$ cat config.mk
export PLATFORM = ihp-sg13g2
export DESIGN_NAME = fetch_unit
export DESIGN_NICKNAME = d
export VERILOG_FILES = /design/src/rtl/fetch_unit.sv
export SDC_FILE = /design/constraint.sdc
export NUM_CORES = 1
export LEC_CHECK = 0
export BUFFER_PORTS_ARGS = -buffer_cell sg13g2_buf_4
export CELL_PAD_IN_SITES_DETAIL_PLACEMENT = 1
export CELL_PAD_IN_SITES_GLOBAL_PLACEMENT = 2
export CORE_ASPECT_RATIO = 1.2
export CORE_UTILIZATION = 37
export DETAILED_ROUTE_END_ITERATION = 12
export PLACE_DENSITY_LB_ADDON = 0.1
export SYNTH_ARGS = -nofsm -noshare
export SYNTH_HDL_FRONTEND = slang
export SYNTH_SLANG_ARGS = --single-unit
$ cat constraint.sdc
create_clock -name clk -period 3.3 [get_ports clk]
set_clock_uncertainty 0.15 [all_clocks]
set_input_delay 0.165 -clock clk [delete_from_list [all_inputs] [get_ports clk]]
set_output_delay 0.165 -clock clk [all_outputs]
set_load 0.05 [all_outputs]
$ cat src/rtl/fetch_unit.sv
// Instruction fetch stage: BOOT/RUN/HALT sequencer feeding the IF/ID register.
// Redirects flush IF/ID and restart fetch; misaligned targets raise a sticky flag.
module fetch_unit #(
  parameter logic [31:0] RESET_PC = 32'h0000_0000,
  parameter logic [31:0] PROG_END = 32'd28
) (
  input  logic        clk,
  input  logic        rst,
  output logic [31:0] imem_addr,
  input  logic [31:0] imem_instr,
  input  logic        id_ready,
  input  logic        redirect,
  input  logic [31:0] redirect_pc,
  output logic        id_valid,
  output logic [31:0] id_instr,
  output logic [31:0] id_pc,
  output logic [31:0] id_pc_plus4,
  output logic        halted,
  output logic        misalign
);

  typedef enum logic [1:0] {
    BOOT = 2'd0,
    RUN  = 2'd1,
    HALT = 2'd2
  } state_t;

  state_t      state, state_nxt;
  logic [31:0] pc, pc_nxt, pc_inc;
  logic        capture, valid_nxt;

  assign imem_addr = pc;
  assign halted    = (state == HALT);
  assign pc_inc    = pc + 32'd4;

  // Decode back-pressure only blocks capture while a word is still held.
  assign capture = (state == RUN) && !redirect
                && (!id_valid || id_ready);

  always_comb begin
    state_nxt = state;
    if (redirect) begin
      state_nxt = RUN;
    end else begin
      unique case (state)
        BOOT:    state_nxt = RUN;
        RUN:     if (capture && pc == PROG_END)
                   state_nxt = HALT;
        HALT:    state_nxt = HALT;
        default: state_nxt = BOOT;
      endcase
    end
  end

  always_comb begin
    pc_nxt    = pc;
    valid_nxt = id_valid;
    if (redirect) begin
      pc_nxt    = {redirect_pc[31:2], 2'b00};
      valid_nxt = 1'b0;
    end else if (capture) begin
      pc_nxt    = pc_inc;
      valid_nxt = 1'b1;
    end else if (id_ready) begin
      valid_nxt = 1'b0;
    end
  end

  always_ff @(posedge clk) begin
    if (rst) begin
      state       <= BOOT;
      pc          <= RESET_PC;
      id_valid    <= 1'b0;
      id_instr    <= 32'd0;
      id_pc       <= 32'd0;
      id_pc_plus4 <= 32'd0;
      misalign    <= 1'b0;
    end else begin
      state    <= state_nxt;
      pc       <= pc_nxt;
      id_valid <= valid_nxt;
      if (capture) begin
        id_instr    <= imem_instr;
        id_pc       <= pc;
        id_pc_plus4 <= pc_inc;
      end
      if (redirect && redirect_pc[1:0] != 2'b00)
        misalign <= 1'b1;
    end
  end

endmodule

# == Word-level counts from Yosys, hierarchy flattened ==
# Cells that the tools add are included.
# op_classes
add_sub_neg,1
n_eq_ne,5
n_mux,7
n_reduce_logical,12
# ops
operator,count
$mux 32,2
$add 32x3->32 const B,1
$eq 32x5->1 const B,1
$pmux 2 s3,1
$reduce_bool 2->1,3
$logic_and 1x1->1,4
$mux 1,3
$ne 3x2->1 const B,1
$eq 2x1->1 const B,1
$eq 2x2->1 const B,1
$logic_not 1->1,2
$logic_not 2->1,1
$mux 2,1
$ne 2x1->1 const B,1
$reduce_or 2->1,1
$logic_or 1x1->1,1
# word_totals
regBits,132
in_bits,68
output_inout_bits,131
elab_cells,34

# == Longest topological paths before layout ==
# Gate-level depths: netlist of the first run.
# logic_depth
ltp_word,7
ltp_mapped,9
ltp_nobuf,5

# == Worst setup path after synthesis of the first run ==
# Ideal clock, no wire load.
# synth_path
path_type,register to register
start,"register pc[5], in the netlist imem_addr[5]"
end,"register pc[30], in the netlist imem_addr[30]"
setup_ns,0.120
arrival_ns,1.389
required_time_ns,3.030
setup_slack_ns,1.641
stages_incl_launch_ff,8
n_path_buf,2
path_cell_list,dfrbpq_1 buf_8 and4_1 buf_8 nand4_1 or4_1 or4_1 nand3_1
# synth_between
elab_chain_cells,3
# synth_rtl
item,line,source
start: declaration,29,"logic [31:0] pc, pc_nxt, pc_inc;"
start signal: assignment,80,pc <= pc_nxt;
$add 32x3->32,34,assign pc_inc = pc + 32'd4;
$mux 32,61,end else if (capture) begin
$mux 32,58,if (redirect) begin
# Every way passes these cells. The select of a mux whose other input is x is not followed.
# A chain may end at the register's enable or synchronous reset.

# == Final worst setup path of the first run ==
# layout_path
start,"register pc[3], in the netlist imem_addr[3]"
end,"register pc[29], in the netlist imem_addr[29]"
# The elaborated chain is that of the path after synthesis.

==> metrics.log, run 1 <==
[metrics] Maximum Capacitance Violations: 0
[metrics] number of levels in the clock H-tree: 5
[metrics] Area Overhead vs Synth: 52.5%
[metrics] TritonCTS clock tree: done
[metrics] number of antenna violations at the first check in global routing: 0
[metrics] final hold violations: 0
[metrics] post-synth cell types: 32
[metrics] first-pass iteration count of the detailed router: 4
[metrics] cells resized by post-CTS repair: 0
[metrics] HPWL after detailed placement: 25,200 um
[metrics] drt initial violations: 286
[metrics] Mapped Cells: between 700 and 800
[metrics] DRC violation count after routing: 0
[metrics] post-detailed-route count of antenna-violating nets: 0
[metrics] worst-path cell chain: and4_1, buf_1, nand4_1, nor4_2, mux2_1, o21ai_1, dlygate4sd3_1
[metrics] Via Count: 6,343
[metrics] classification of the worst-slack hold path: in -> reg
[metrics] weighted congestion at the end of routability-driven global placement: around 0.53
[metrics] most area-hungry cell type in the Yosys netlist: dfrbpq_1
[metrics] most used flip-flop cell after synthesis: dfrbpq_1
[metrics] number of setup buffers added after CTS: 0
[metrics] fraction of final layout cells sized beyond drive strength 1: 21.1%
[metrics] Placed Cells: 1,036
[metrics] maximum clock frequency: approximately 0.43 GHz
[metrics] share of the synthesized area in the top cell type: between 50% and 60%
[metrics] Syn Std Cell Area: between 0.01 and 0.015 sq mm
[metrics] Tapcells: 0
[metrics] RSZ-0062 raised after global routing: false
[metrics] Req. time, crit path: 3.39 ns
[metrics] failing checks: max-fanout violations
[metrics] I/O pin total: 199
[metrics] Critical Path Source Type: flip-flop
[metrics] aggregate routed wire length: 33,200 um
[metrics] Clock Tree Root: buf_8
[metrics] largest net degree at the start of global routing: 17
[metrics] placed cell area: ~0.015 sq mm
[metrics] total clock buffers created by CTS: 49
[metrics] post-synthesis register bit count: 126
[metrics] overall overflow remaining after global route: 0
[metrics] Crit. End Element: flip-flop
[metrics] mean number of vias per cell: 5.47
[metrics] final clock period utilization by the worst path: 70.6%
[metrics] total die area: 0.0455 sq mm
[metrics] peak per-stage delay on the critical path: 0.40 ns
[metrics] number of nets in the final layout: 1,228
[metrics] Slew Limit Headroom: 83.6%
[metrics] GRT Util Overall: 9.83%
[metrics] number of diodes added for antenna fixing: 0
[metrics] pins over their fanout limit: 1
[metrics] post-route non-filler standard cell count: 1,160
[metrics] vias in the first global route: 6,880
[metrics] Initial Util: 37.6%
[metrics] arrival time at the worst endpoint: 2.42 ns
[metrics] post-CTS clock slew at the launch and capture registers of the worst setup and hold paths: about 0.020 ns
[metrics] Fin Setup TNS: 0 ns
[metrics] wire length of the first global-routing pass: 50,800 um
[metrics] Syn. warnings: 1
[metrics] hold buffers post-CTS: 73
[metrics] leading cell types by total area after synthesis: dfrbpq_1 53%, nand2_1 9.1%, a21oi_1 8.6%
[metrics] Crit Path Class: reg -> reg
[metrics] PD cells: approximately 270 mW/mm^2
[metrics] worst vdd rail ir drop: 4.85 mV
[metrics] transition time of the tightest slew-check pin: just over 0.4 ns
[metrics] Avg Cell Area, Syn: 16.2 sq um
[metrics] count of final max-slew check failures: 0
[metrics] slowest CP cell: nand4_1
[metrics] WL per Instance: 28.6 um
[metrics] die height: 230 um
[metrics] width of the die: 198 um
[metrics] Std-Cell Rows: ~50
[metrics] total setup violations reported at the end of the flow: 0
[metrics] most numerous cell types in the synthesized netlist: 147 x nand2_1, 126 x dfrbpq_1, 111 x a21oi_1
[metrics] worst skew pair latency: 0.36 ns
[metrics] total number of clock tree sinks: 126
[metrics] result of the run: finished with violations
[metrics] count of buffers from port buffering: 192
[metrics] leakage power of the design: 873 nW
[metrics] time the final worst path needs with I/O delays and setup: 2.33 ns
[metrics] number of buffers on the longest clock path: 3
[metrics] maximum fanout along the worst path: 8
[metrics] count leader, synth: nand2_1
[metrics] post-route cell area: 0.0179 sq mm
[metrics] part of the Yosys area used for sequential elements: 52.5%
[metrics] placeable core region: 0.0313 sq mm
==> cells in the final DEF, fill, tap and decap left out, types with 11 or more instances in the layout <==
master         netlist  routed
nand3_1             19      19
xnor2_1             41      41
inv_1               11      13
o21ai_1             44      44
dfrbpq_1           126     126
buf_4                1     192
nor2_1              36      36
a21oi_1            111     111
buf_8                9      33
buf_1               62      72
dlygate4sd3_1        0      73
nand2_1            147     147
tiehi                1     126
nand4_1             11      11
buf_16               0      16
nor4_1              19      19
nor3_1              21      21
==> worst max-delay path, delay by kind of cell, from the launching register on <==
kind                   cells  cell delay, ns
multiplexers               1            0.22
AND/OR/NAND/NOR            3            0.91
buffers and inverters      2            0.59
AO/OA/AOI/OAI              1            0.05
flip-flops                 1            0.30
==> logic make-up (layout without fill, tap and decap cells) <==
| family | count (synthesis) | count (layout) | share of synthesized area [%] |
|---|---|---|---|
| multiplexers | 5 | 5 | 0.772 |
| flip-flops | 126 | 126 | 52.5 |
| other | 2 | 132 | 0.124 |
| buffers and inverters | 98 | 401 | 7.43 |
| AO/OA/AOI/OAI | 160 | 160 | 12.4 |
| XOR/XNOR | 49 | 49 | 6.05 |
| AND/OR/NAND/NOR | 287 | 287 | 20.6 |
==> state kept, by name, indices dropped and copies added (netlist names) <==
register / cells
id_instr: 32
id_pc: 30
id_pc_plus4: 30
imem_addr: 30
state: 2
id_valid: 1
misalign: 1
==> where the power goes <==
group / switching, mW / total [mW] / internal [mW]
Sequential: 0.0566 / 2.23 / 2.17
Combinational: 0.330 / 0.558 / 0.228
Clock: 0.577 / 2.01 / 1.44
Total: 0.964 / 4.80 / 3.84
==> per-layer routing <==
layer	GRT usage (%)	routed length (um)	vias to the layer above
Metal4	0.257	589	0
Metal3	14.3	14000	83
Metal2	26.2	18600	2976
Metal1	-	-	3284
Metal5	0	0	-
==> layout make-up <==
| cell class | instances | area [sq um] |
|---|---|---|
| Clock buffer | 49 | 1500 |
| Clock inverter | 2 | 10.9 |
| Fill cell | 2046 | 13400 |
| Inverter | 11 | 59.9 |
| Multi-Input combinational cell | 501 | 4690 |
| Sequential cell | 126 | 6170 |
| Tie cell | 132 | 958 |
| Timing Repair Buffer | 339 | 4520 |
==> metrics by stage <==
step	util (%)	hold slack, ns	worst slack, ns	power [mW]
3_3_place_gp	48.6	0.139	1.32	2.73
4_1_cts	57.3	0.0154	0.979	4.82
6_report	57.3	0.0303	0.969	4.80
3_5_place_dp	48.6	0.144	1.32	2.74
2_1_floorplan	-	0.121	1.64	2.53
5_1_grt	57.3	0.0286	0.840	4.95
==> path summary, 6_finish.rpt <==
| path | startpoint | endpoint | slack (ns) | cells after the start |
|---|---|---|---|---|
| worst max register to register | imem_addr[3] | imem_addr[29] | 0.97 | 7 |
| worst max-delay path | imem_addr[3] | imem_addr[29] | 0.97 | 7 |
| worst min register to register | id_pc[6] | id_pc[6] | 0.15 | 2 |
| worst min-delay path | id_ready | id_valid | 0.03 | 3 |
Note: power is estimated with default switching activity, not from simulation.
==> inputs of run 2 (changes only) <==
--- a/config.mk
+++ b/config.mk
@@ -5,11 +5,12 @@
 export SDC_FILE = /design/constraint.sdc
 export NUM_CORES = 1
 export LEC_CHECK = 0
+export ABC_AREA = 1
 export BUFFER_PORTS_ARGS = -buffer_cell sg13g2_buf_4
 export CELL_PAD_IN_SITES_DETAIL_PLACEMENT = 1
 export CELL_PAD_IN_SITES_GLOBAL_PLACEMENT = 2
 export CORE_ASPECT_RATIO = 1.2
-export CORE_UTILIZATION = 37
+export CORE_UTILIZATION = 32
 export DETAILED_ROUTE_END_ITERATION = 12
 export PLACE_DENSITY_LB_ADDON = 0.1
 export SYNTH_ARGS = -nofsm -noshare
==> constraint.sdc (replaced) <==
create_clock -name clk -period 2.4 [get_ports clk]
set_clock_uncertainty 0.15 [all_clocks]
set_input_delay 0.12 -clock clk [delete_from_list [all_inputs] [get_ports clk]]
set_output_delay 0.12 -clock clk [all_outputs]
set_load 0.05 [all_outputs]
==> metrics.log, run 2 <==
[metrics] drt initial violations: 205 (-28%)
[metrics] placeable core region: 0.0314 sq mm (+0.30%)
[metrics] # fillers: 2,067 (+1.0%)
[metrics] post-route non-filler standard cell count: 1,119 (-3.5%)
[metrics] fraction of final layout cells sized beyond drive strength 1: 24.6% (+3.5 points)
[metrics] post-detailed-route count of antenna-violating nets: 0 (unchanged)
[metrics] hold wc startpoint: rst
[metrics] final hold violations: 0 (unchanged)
[metrics] post-synth cell types: 20 (-38%)
[metrics] total number of clock tree sinks: 126 (unchanged)
[metrics] register ranked first by flip-flop count: id_instr
[metrics] WL per Instance: 26.4 um (-8.0%)
[metrics] leading cell types by total area after synthesis: dfrbpq_1 60%, a21oi_1 12%, o21ai_1 5.5%
[metrics] Slew Limit Headroom: 81.2% (-2.5 points)
[metrics] Area Overhead vs Synth: 66.8%
[metrics] wire length of the first global-routing pass: 45,800 um (-9.9%)
[metrics] part of the Yosys area used for sequential elements: 60.2% (+7.7 points)
[metrics] I/O pin total: 199 (unchanged)
[metrics] most numerous cell types in the synthesized netlist: 133 x a21oi_1, 126 x dfrbpq_1, 87 x inv_1
[metrics] Placed Cells: 961 (-7.2%)
[metrics] count leader, synth: a21oi_1
[metrics] Syn. warnings: 1 (unchanged)
[metrics] maximum clock frequency: 0.415 GHz (-3.3%)
[metrics] leakage power of the design: 934 nW (+7.0%)
[metrics] PD cells: 384 mW/mm^2 (+43%)
[metrics] startpoint of the lowest-slack register-to-register path: imem_addr[4]
[metrics] Crit. End Element: flip-flop
[metrics] number of levels in the clock H-tree: 5 (unchanged)
[metrics] Std-Cell Rows: 51 (unchanged)
[metrics] weighted congestion at the end of routability-driven global placement: 0.537 (+1.3%)
[metrics] maximum fanout along the worst path: 5 (-3)
[metrics] combinational family with the most area after synthesis: compound AO/OA/AOI/OAI gates
[metrics] most area-hungry cell type in the Yosys netlist: dfrbpq_1
[metrics] DRC violation count after routing: 0 (unchanged)
[metrics] commonest non-fill, non-tap cell in the layout: buf_4
[metrics] failing checks: max-fanout violations, negative setup slack
[metrics] Critical Path Source Type: flip-flop
[metrics] Avg Cell Area, Syn: 16.4 sq um (+1.5%)
[metrics] post-CTS clock slew at the launch and capture registers of the worst setup and hold paths: 0.02 ns (about the same)
[metrics] arrival time at the worst endpoint: 2.51 ns (+0.09 ns)
[metrics] GRT Util Overall: 8.69% (-1.1 points)
[metrics] overall overflow remaining after global route: 0 (unchanged)
[metrics] result of the run: finished with violations
[metrics] Crit Path Class: reg -> reg
[metrics] synthesized-area fraction occupied by xor and xnor cells: 0% (-6.1 points)
[metrics] number of buffers on the longest clock path: 3 (unchanged)
[metrics] Fin Setup TNS: -0.0180 ns (-0.0180 ns)
[metrics] worst vdd rail ir drop: 13.8 mV (+180%)
[metrics] slowest CP cell: dfrbpq_2
[metrics] min setup slack post-route: -0.00990 ns (-0.979 ns)
[metrics] multiplexer fraction of the synthesized cell area: 0% (-0.77 points)
[metrics] HPWL after detailed placement: 22,500 um (-10%)
[metrics] first-pass iteration count of the detailed router: 4 (unchanged)
[metrics] worst-path cell chain: inv_4, nor3_2, buf_2, nand4_1, nor3_2, nand4_1, buf_4, nor3_2, nand4_1, nor3_2, nand4_1, nor3_2, buf_2, nand3_1, nand2_1, nand2_2, nand2_2, a21oi_1
[metrics] time the final worst path needs with I/O delays and setup: 2.41 ns (+0.0787 ns)
[metrics] Power, Total: 6.56 mW (+37%)
[metrics] die height: 231 um (+0.36%)
[metrics] peak per-stage delay on the critical path: 0.20 ns (-0.20 ns)
[metrics] mean number of vias per cell: 5.14 (-5.9%)
[metrics] simple logic cell fraction of the synthesized area: 11.3% (-9.3 points)
[metrics] final clock period utilization by the worst path: 100% (+30 points)
[metrics] classification of the worst-slack hold path: in -> reg
[metrics] Maximum Capacitance Violations: 0 (unchanged)
[metrics] post-synthesis register bit count: 126 (unchanged)
[metrics] setup slack of the worst register-to-register path: -0.01 ns (-0.98 ns)
[metrics] post-route cell area: 0.0171 sq mm (-4.6%)
[metrics] total die area: 0.0458 sq mm (+0.72%)
[metrics] vias in the first global route: 6,358 (-7.6%)
[metrics] number of nets in the final layout: 1,185 (-3.5%)
[metrics] Mapped Cells: 625 (-14%)
[metrics] aggregate routed wire length: 29,500 um (-11%)
[metrics] Clock Tree Root: buf_8
[metrics] Via Count: 5,755 (-9.3%)
[metrics] count of final max-slew check failures: 0 (unchanged)
[metrics] RSZ-0062 raised after global routing: true
[metrics] Syn Std Cell Area: 0.0102 sq mm (-13%)
[metrics] TritonCTS clock tree: done
[metrics] number of diodes added for antenna fixing: 0 (unchanged)
[metrics] share of the synthesized area in the top cell type: 60.2% (+7.7 points)
[metrics] most frequent cells in the layout: 194 x buf_4, 129 x a21oi_1, 126 x tiehi, 122 x dfrbpq_1, 88 x buf_1
[metrics] count of buffers from port buffering: 192 (unchanged)
[metrics] most used flip-flop cell after synthesis: dfrbpq_1
[metrics] placed cell area: 0.0141 sq mm (-7.3%)
[metrics] crit path launch: imem_addr[4]
[metrics] number of antenna violations at the first check in global routing: 0 (unchanged)
[metrics] Initial Util: 32.7% (-4.9 points)
[metrics] width of the die: 198 um (+0.35%)
[metrics] total clock buffers created by CTS: 49 (unchanged)
[metrics] largest net degree at the start of global routing: 17 (unchanged)
[metrics] cell with the most instances on the worst path: nor3_2
[metrics] Req. time, crit path: 2.50 ns (-0.89 ns)
[metrics] transition time of the tightest slew-check pin: 0.472 ns (+0.0621 ns)
[metrics] complex-gate fraction of the synthesized area: 20.3% (+7.9 points)
[metrics] max reg flops: 32 (unchanged)
[metrics] worst skew pair latency: 0.37 ns (about the same)
[metrics] worst setup timing slack at the placement stage: -0.0993 ns (-1.42 ns)
[metrics] total setup violations reported at the end of the flow: 2 (+2)
[metrics] Tapcells: 0 (unchanged)
[metrics] pins over their fanout limit: 1 (unchanged)
[run 2: path summary, 6_finish.rpt]
path / to / cells past startpoint
worst max-delay path: id_pc_plus4[31] / 18
worst min-delay path: imem_addr[31] / 3
worst max register to register: id_pc_plus4[31] / 18
worst min register to register: id_instr[18] / 2
[run 2: cell families (layout without fill, tap and decap cells)]
family          after synthesis  count (layout)
compound gates              224             224
flops                       126             126
buf+inv                     133             497
simple gates                140             140
other cells                   2             132
[run 2: final cells by class]
type                       count  area [sq um]  share of cell area [%]
inverter                      87           484                    2.83
clock buffer                  51          1520                    8.88
tie                          132           958                    5.60
multi-input combinational    364          3290                    19.3
clock inverter                 2          10.9                  0.0637
sequential                   126          6180                    36.2
timing repair buffer         357          4650                    27.2
[run 2: where the power goes]
part / internal (mW) / total (mW) / switching (mW)
combinational: 0.293 / 0.734 / 0.441
sequential: 2.99 / 3.05 / 0.0553
clock: 1.98 / 2.78 / 0.797
[run 2: critical path: cells and delay by family, from the launching register on]
kind / cells / cell delay, ns
AO/OA/AOI/OAI: 1 / 0.06
buffers and inverters: 4 / 0.38
flip-flops: 1 / 0.20
AND/OR/NAND/NOR: 13 / 1.50
[run 2: metrics by stage]
stage | hold slack (ns) | utilization [%]
after floorplan | 0.111 | -
after global placement | 0.127 | 44.9
after detailed placement | 0.134 | 44.9
after CTS | 0.122 | 54.2
after global routing | 0.129 | 54.5
final | 0.136 | 54.5
[run 2: routing by layer]
| metal | share of wire (%) | global-route usage [%] | up-vias | wire length, um |
|---|---|---|---|---|
| Metal1 | - | - | 3071 | - |
| Metal3 | 44 | 13.6 | 46 | 12900 |
| Metal4 | 1.7 | 0.255 | 0 | 508 |
| Metal2 | 54 | 21.7 | 2638 | 16100 |
| Metal5 | 0 | 0 | - | 0 |
[run 2: what timing repair did]
action | 4_1_cts | 5_1_grt
endpoints found under the hold margin | 78 | 0
setup endpoints to repair | 8 | 26
hold buffers | 70 | 0
resized for setup | 5 | 16
gates cloned | 0 | 0
pin swaps | 10 | 12
setup buffers | 28 | 15
==> inputs of run 3 (changes only) <==
--- a/config.mk
+++ b/config.mk
@@ -11,6 +11,7 @@
 export CELL_PAD_IN_SITES_GLOBAL_PLACEMENT = 2
 export CORE_ASPECT_RATIO = 1.2
 export CORE_UTILIZATION = 32
+export CTS_CLUSTER_SIZE = 8
 export DETAILED_ROUTE_END_ITERATION = 12
 export PLACE_DENSITY_LB_ADDON = 0.1
 export SYNTH_ARGS = -nofsm -noshare
==> constraint.sdc (replaced) <==
create_clock -name clk -period 2.4 [get_ports clk]
set_clock_uncertainty 0.15 [all_clocks]
set_input_delay 0.12 -clock clk [delete_from_list [all_inputs] [get_ports clk]]
set_output_delay 0.12 -clock clk [all_outputs]
set_load 0.02 [all_outputs]
==> metrics.log, run 3 (same netlist as run 2, synthesis figures left out) <==
[metrics] result of the run: finished with violations
[metrics] failing checks: max-fanout violations
[metrics] commonest non-fill, non-tap cell in the layout: buf_4
[metrics] register ranked first by flip-flop count: id_instr
[metrics] slowest CP cell: dfrbpq_2
[metrics] min setup slack post-route: 0.00669 ns (+0.0166 ns)
[metrics] pins over their fanout limit: 1 (unchanged)
[metrics] total setup violations reported at the end of the flow: 0 (-2)
[metrics] GRT Util Overall: 8.69% (unchanged)
[metrics] final hold violations: 0 (unchanged)
[metrics] worst skew pair latency: 0.37 ns (about the same)
[metrics] Clock Tree Root: buf_8
[metrics] TritonCTS clock tree: done
[metrics] Crit Path Class: reg -> reg
[metrics] weighted congestion at the end of routability-driven global placement: 0.520 (-3.2%)
[metrics] worst-path cell chain: nand2_2, nor3_2, buf_2, nand4_1, nor3_2, nand4_1, buf_4, nor3_2, nand4_1, nor3_2, nand4_1, nor3_2, buf_1, nand2_1, nand2_1, nand3_1, a21oi_1
[metrics] cell class contributing the biggest share of worst-path delay: simple AND/OR/NAND/NOR gates
[metrics] count of buffers from port buffering: 192 (unchanged)
[metrics] crit path to: imem_addr[29]
[metrics] peak per-stage delay on the critical path: 0.19 ns (about the same)
[metrics] Area Overhead vs Synth: 65.9%
[metrics] number of levels in the clock H-tree: 5 (unchanged)
[metrics] PD cells: 377 mW/mm^2 (-1.8%)
[metrics] Critical Path Source Type: flip-flop
[metrics] Critical Path Stages: 17 (-1)
[metrics] total die area: 0.0458 sq mm (unchanged)
[metrics] number of diodes added for antenna fixing: 0 (unchanged)
[metrics] Maximum Capacitance Violations: 0 (unchanged)
[metrics] mean number of vias per cell: 5.11 (-0.72%)
[metrics] Initial Util: 32.7% (unchanged)
[metrics] worst vdd rail ir drop: 5.20 mV (-62%)
[metrics] count of final max-slew check failures: 0 (unchanged)
[metrics] HPWL after detailed placement: 22,400 um (-0.61%)
[metrics] number of antenna violations at the first check in global routing: 0 (unchanged)
[metrics] transition time of the tightest slew-check pin: 0.320 ns (-0.152 ns)
[metrics] crit path launch: imem_addr[2]
[metrics] largest net degree at the start of global routing: 17 (unchanged)
[metrics] Fin Setup TNS: 0 ns (+0.0180 ns)
[metrics] classification of the worst-slack hold path: in -> reg
[metrics] aggregate routed wire length: 29,200 um (-0.86%)
[metrics] Crit. End Element: flip-flop
[metrics] post-detailed-route count of antenna-violating nets: 0 (unchanged)
[metrics] vias in the first global route: 6,265 (-1.5%)
[metrics] overall overflow remaining after global route: 0 (unchanged)
[metrics] total clock buffers created by CTS: 49 (unchanged)
[metrics] die height: 231 um (unchanged)
[metrics] setup slack of the worst register-to-register path: 0.007 ns (+0.02 ns)
[metrics] Req. time, crit path: 2.49 ns (about the same)
[metrics] buffering stage count on the worst path with inverters included: 3 (-1)
[metrics] RSZ-0062 raised after global routing: true
[metrics] Slew Limit Headroom: 87.2% (+6.1 points)
[metrics] maximum fanout along the worst path: 4 (-1)
[metrics] number of nets in the final layout: 1,182 (-0.25%)
[metrics] final clock period utilization by the worst path: 99.7% (-0.69 points)
[metrics] arrival time at the worst endpoint: 2.48 ns (-0.03 ns)
[metrics] FF-to-FF End: imem_addr[29]
[metrics] width of the die: 198 um (unchanged)
[metrics] time the final worst path needs with I/O delays and setup: 2.39 ns (-0.0166 ns)
[metrics] leakage power of the design: 938 nW (+0.44%)
[metrics] post-CTS clock slew at the launch and capture registers of the worst setup and hold paths: 0.02 ns (about the same)
[metrics] startpoint of the lowest-slack register-to-register path: imem_addr[2]
[metrics] wire length of the first global-routing pass: 45,600 um (-0.30%)
[metrics] cell with the most instances on the worst path: nor3_2
[metrics] total number of clock tree sinks: 126 (unchanged)
[metrics] WL per Instance: 26.2 um (-0.41%)
[metrics] Via Count: 5,688 (-1.2%)
[metrics] Std-Cell Rows: 51 (unchanged)
[metrics] Tapcells: 0 (unchanged)
[metrics] most frequent cells in the layout: 194 x buf_4, 133 x a21oi_1, 126 x tiehi, 122 x dfrbpq_1, 87 x buf_1
[metrics] worst setup timing slack at the placement stage: -0.110 ns (-0.0110 ns)
[metrics] I/O pin total: 199 (unchanged)
[metrics] maximum clock frequency: 0.418 GHz (+0.69%)
[metrics] first-pass iteration count of the detailed router: 4 (unchanged)
[metrics] number of buffers on the longest clock path: 3 (unchanged)
[metrics] drt initial violations: 242 (+18%)
[metrics] R2R cell count: 17 (-1)
[metrics] placeable core region: 0.0314 sq mm (unchanged)
[metrics] max reg flops: 32 (unchanged)
[metrics] DRC violation count after routing: 0 (unchanged)
[metrics] fraction of final layout cells sized beyond drive strength 1: 24.1% (-0.43 points)
-- run 3: changes by cell type in the layout (fill, tap and decap cells not counted), sizes merged --
cell         change
dlygate4sd3      -3
buf              -2
-- run 3: final cells by class --
cell class              count  area, sq um
flip-flops and latches    126         6180
clock inverters             2         10.9
clock buffers              49         1500
repair buffers            354         4600
tie cells                 132          958
fillers                  2074        14400
multi-input cells         364         3270
inverters                  87          479
-- run 3: tightest hold or removal path: cells and delay by family --
family          cells  cell delay [ns]
compound gates      1             0.03
buf+inv             2             0.46
-- run 3: power by group --
group | switching, mW | internal [mW]
logic | 0.309 | 0.286
clock network | 0.790 | 1.97
registers | 0.0553 | 2.99
total | 1.15 | 5.25
-- run 3: how the worst min path moves through the flow --
stage	slack, ns	endpoint	cells past startpoint	from
global placement	0.13	id_instr[12]	2	id_instr[12]
finish	0.13	id_pc_plus4[13]	3	rst
detailed placement	0.13	id_instr[6]	2	id_instr[6]
global route	0.12	id_pc_plus4[13]	3	rst
CTS	0.12	id_pc_plus4[13]	3	rst
floorplan	0.11	id_instr[0]	2	imem_instr[0]
-- run 3: repair_timing --
item	CTS	global route
setup buffers	31	10
resized for setup	6	10
pin swaps	9	14
hold endpoints to repair	81	0
endpoints found under the setup margin	8	26
hold buffers	67	0
gates cloned	0	0
-- run 3: routing by layer --
layer	GRT usage, %	up-vias	wire length, um
Metal5	0	-	0
Metal4	0.368	0	531
Metal3	13.2	48	12500
Metal2	22.0	2572	16200
Metal1	-	3068	-
-- run 3: per-stage QoR --
stage	std cells	cell area (sq um)	total power, mW	util [%]	hold WS [ns]
6_report	1114	17000	6.41	54.2	0.127
3_5_place_dp	966	14100	3.59	45.0	0.131
4_1_cts	1115	17000	6.45	54.1	0.117
2_1_floorplan	755	11200	3.29	-	0.111
5_1_grt	1114	17000	6.63	54.2	0.124
3_3_place_gp	966	14100	3.58	45.0	0.128
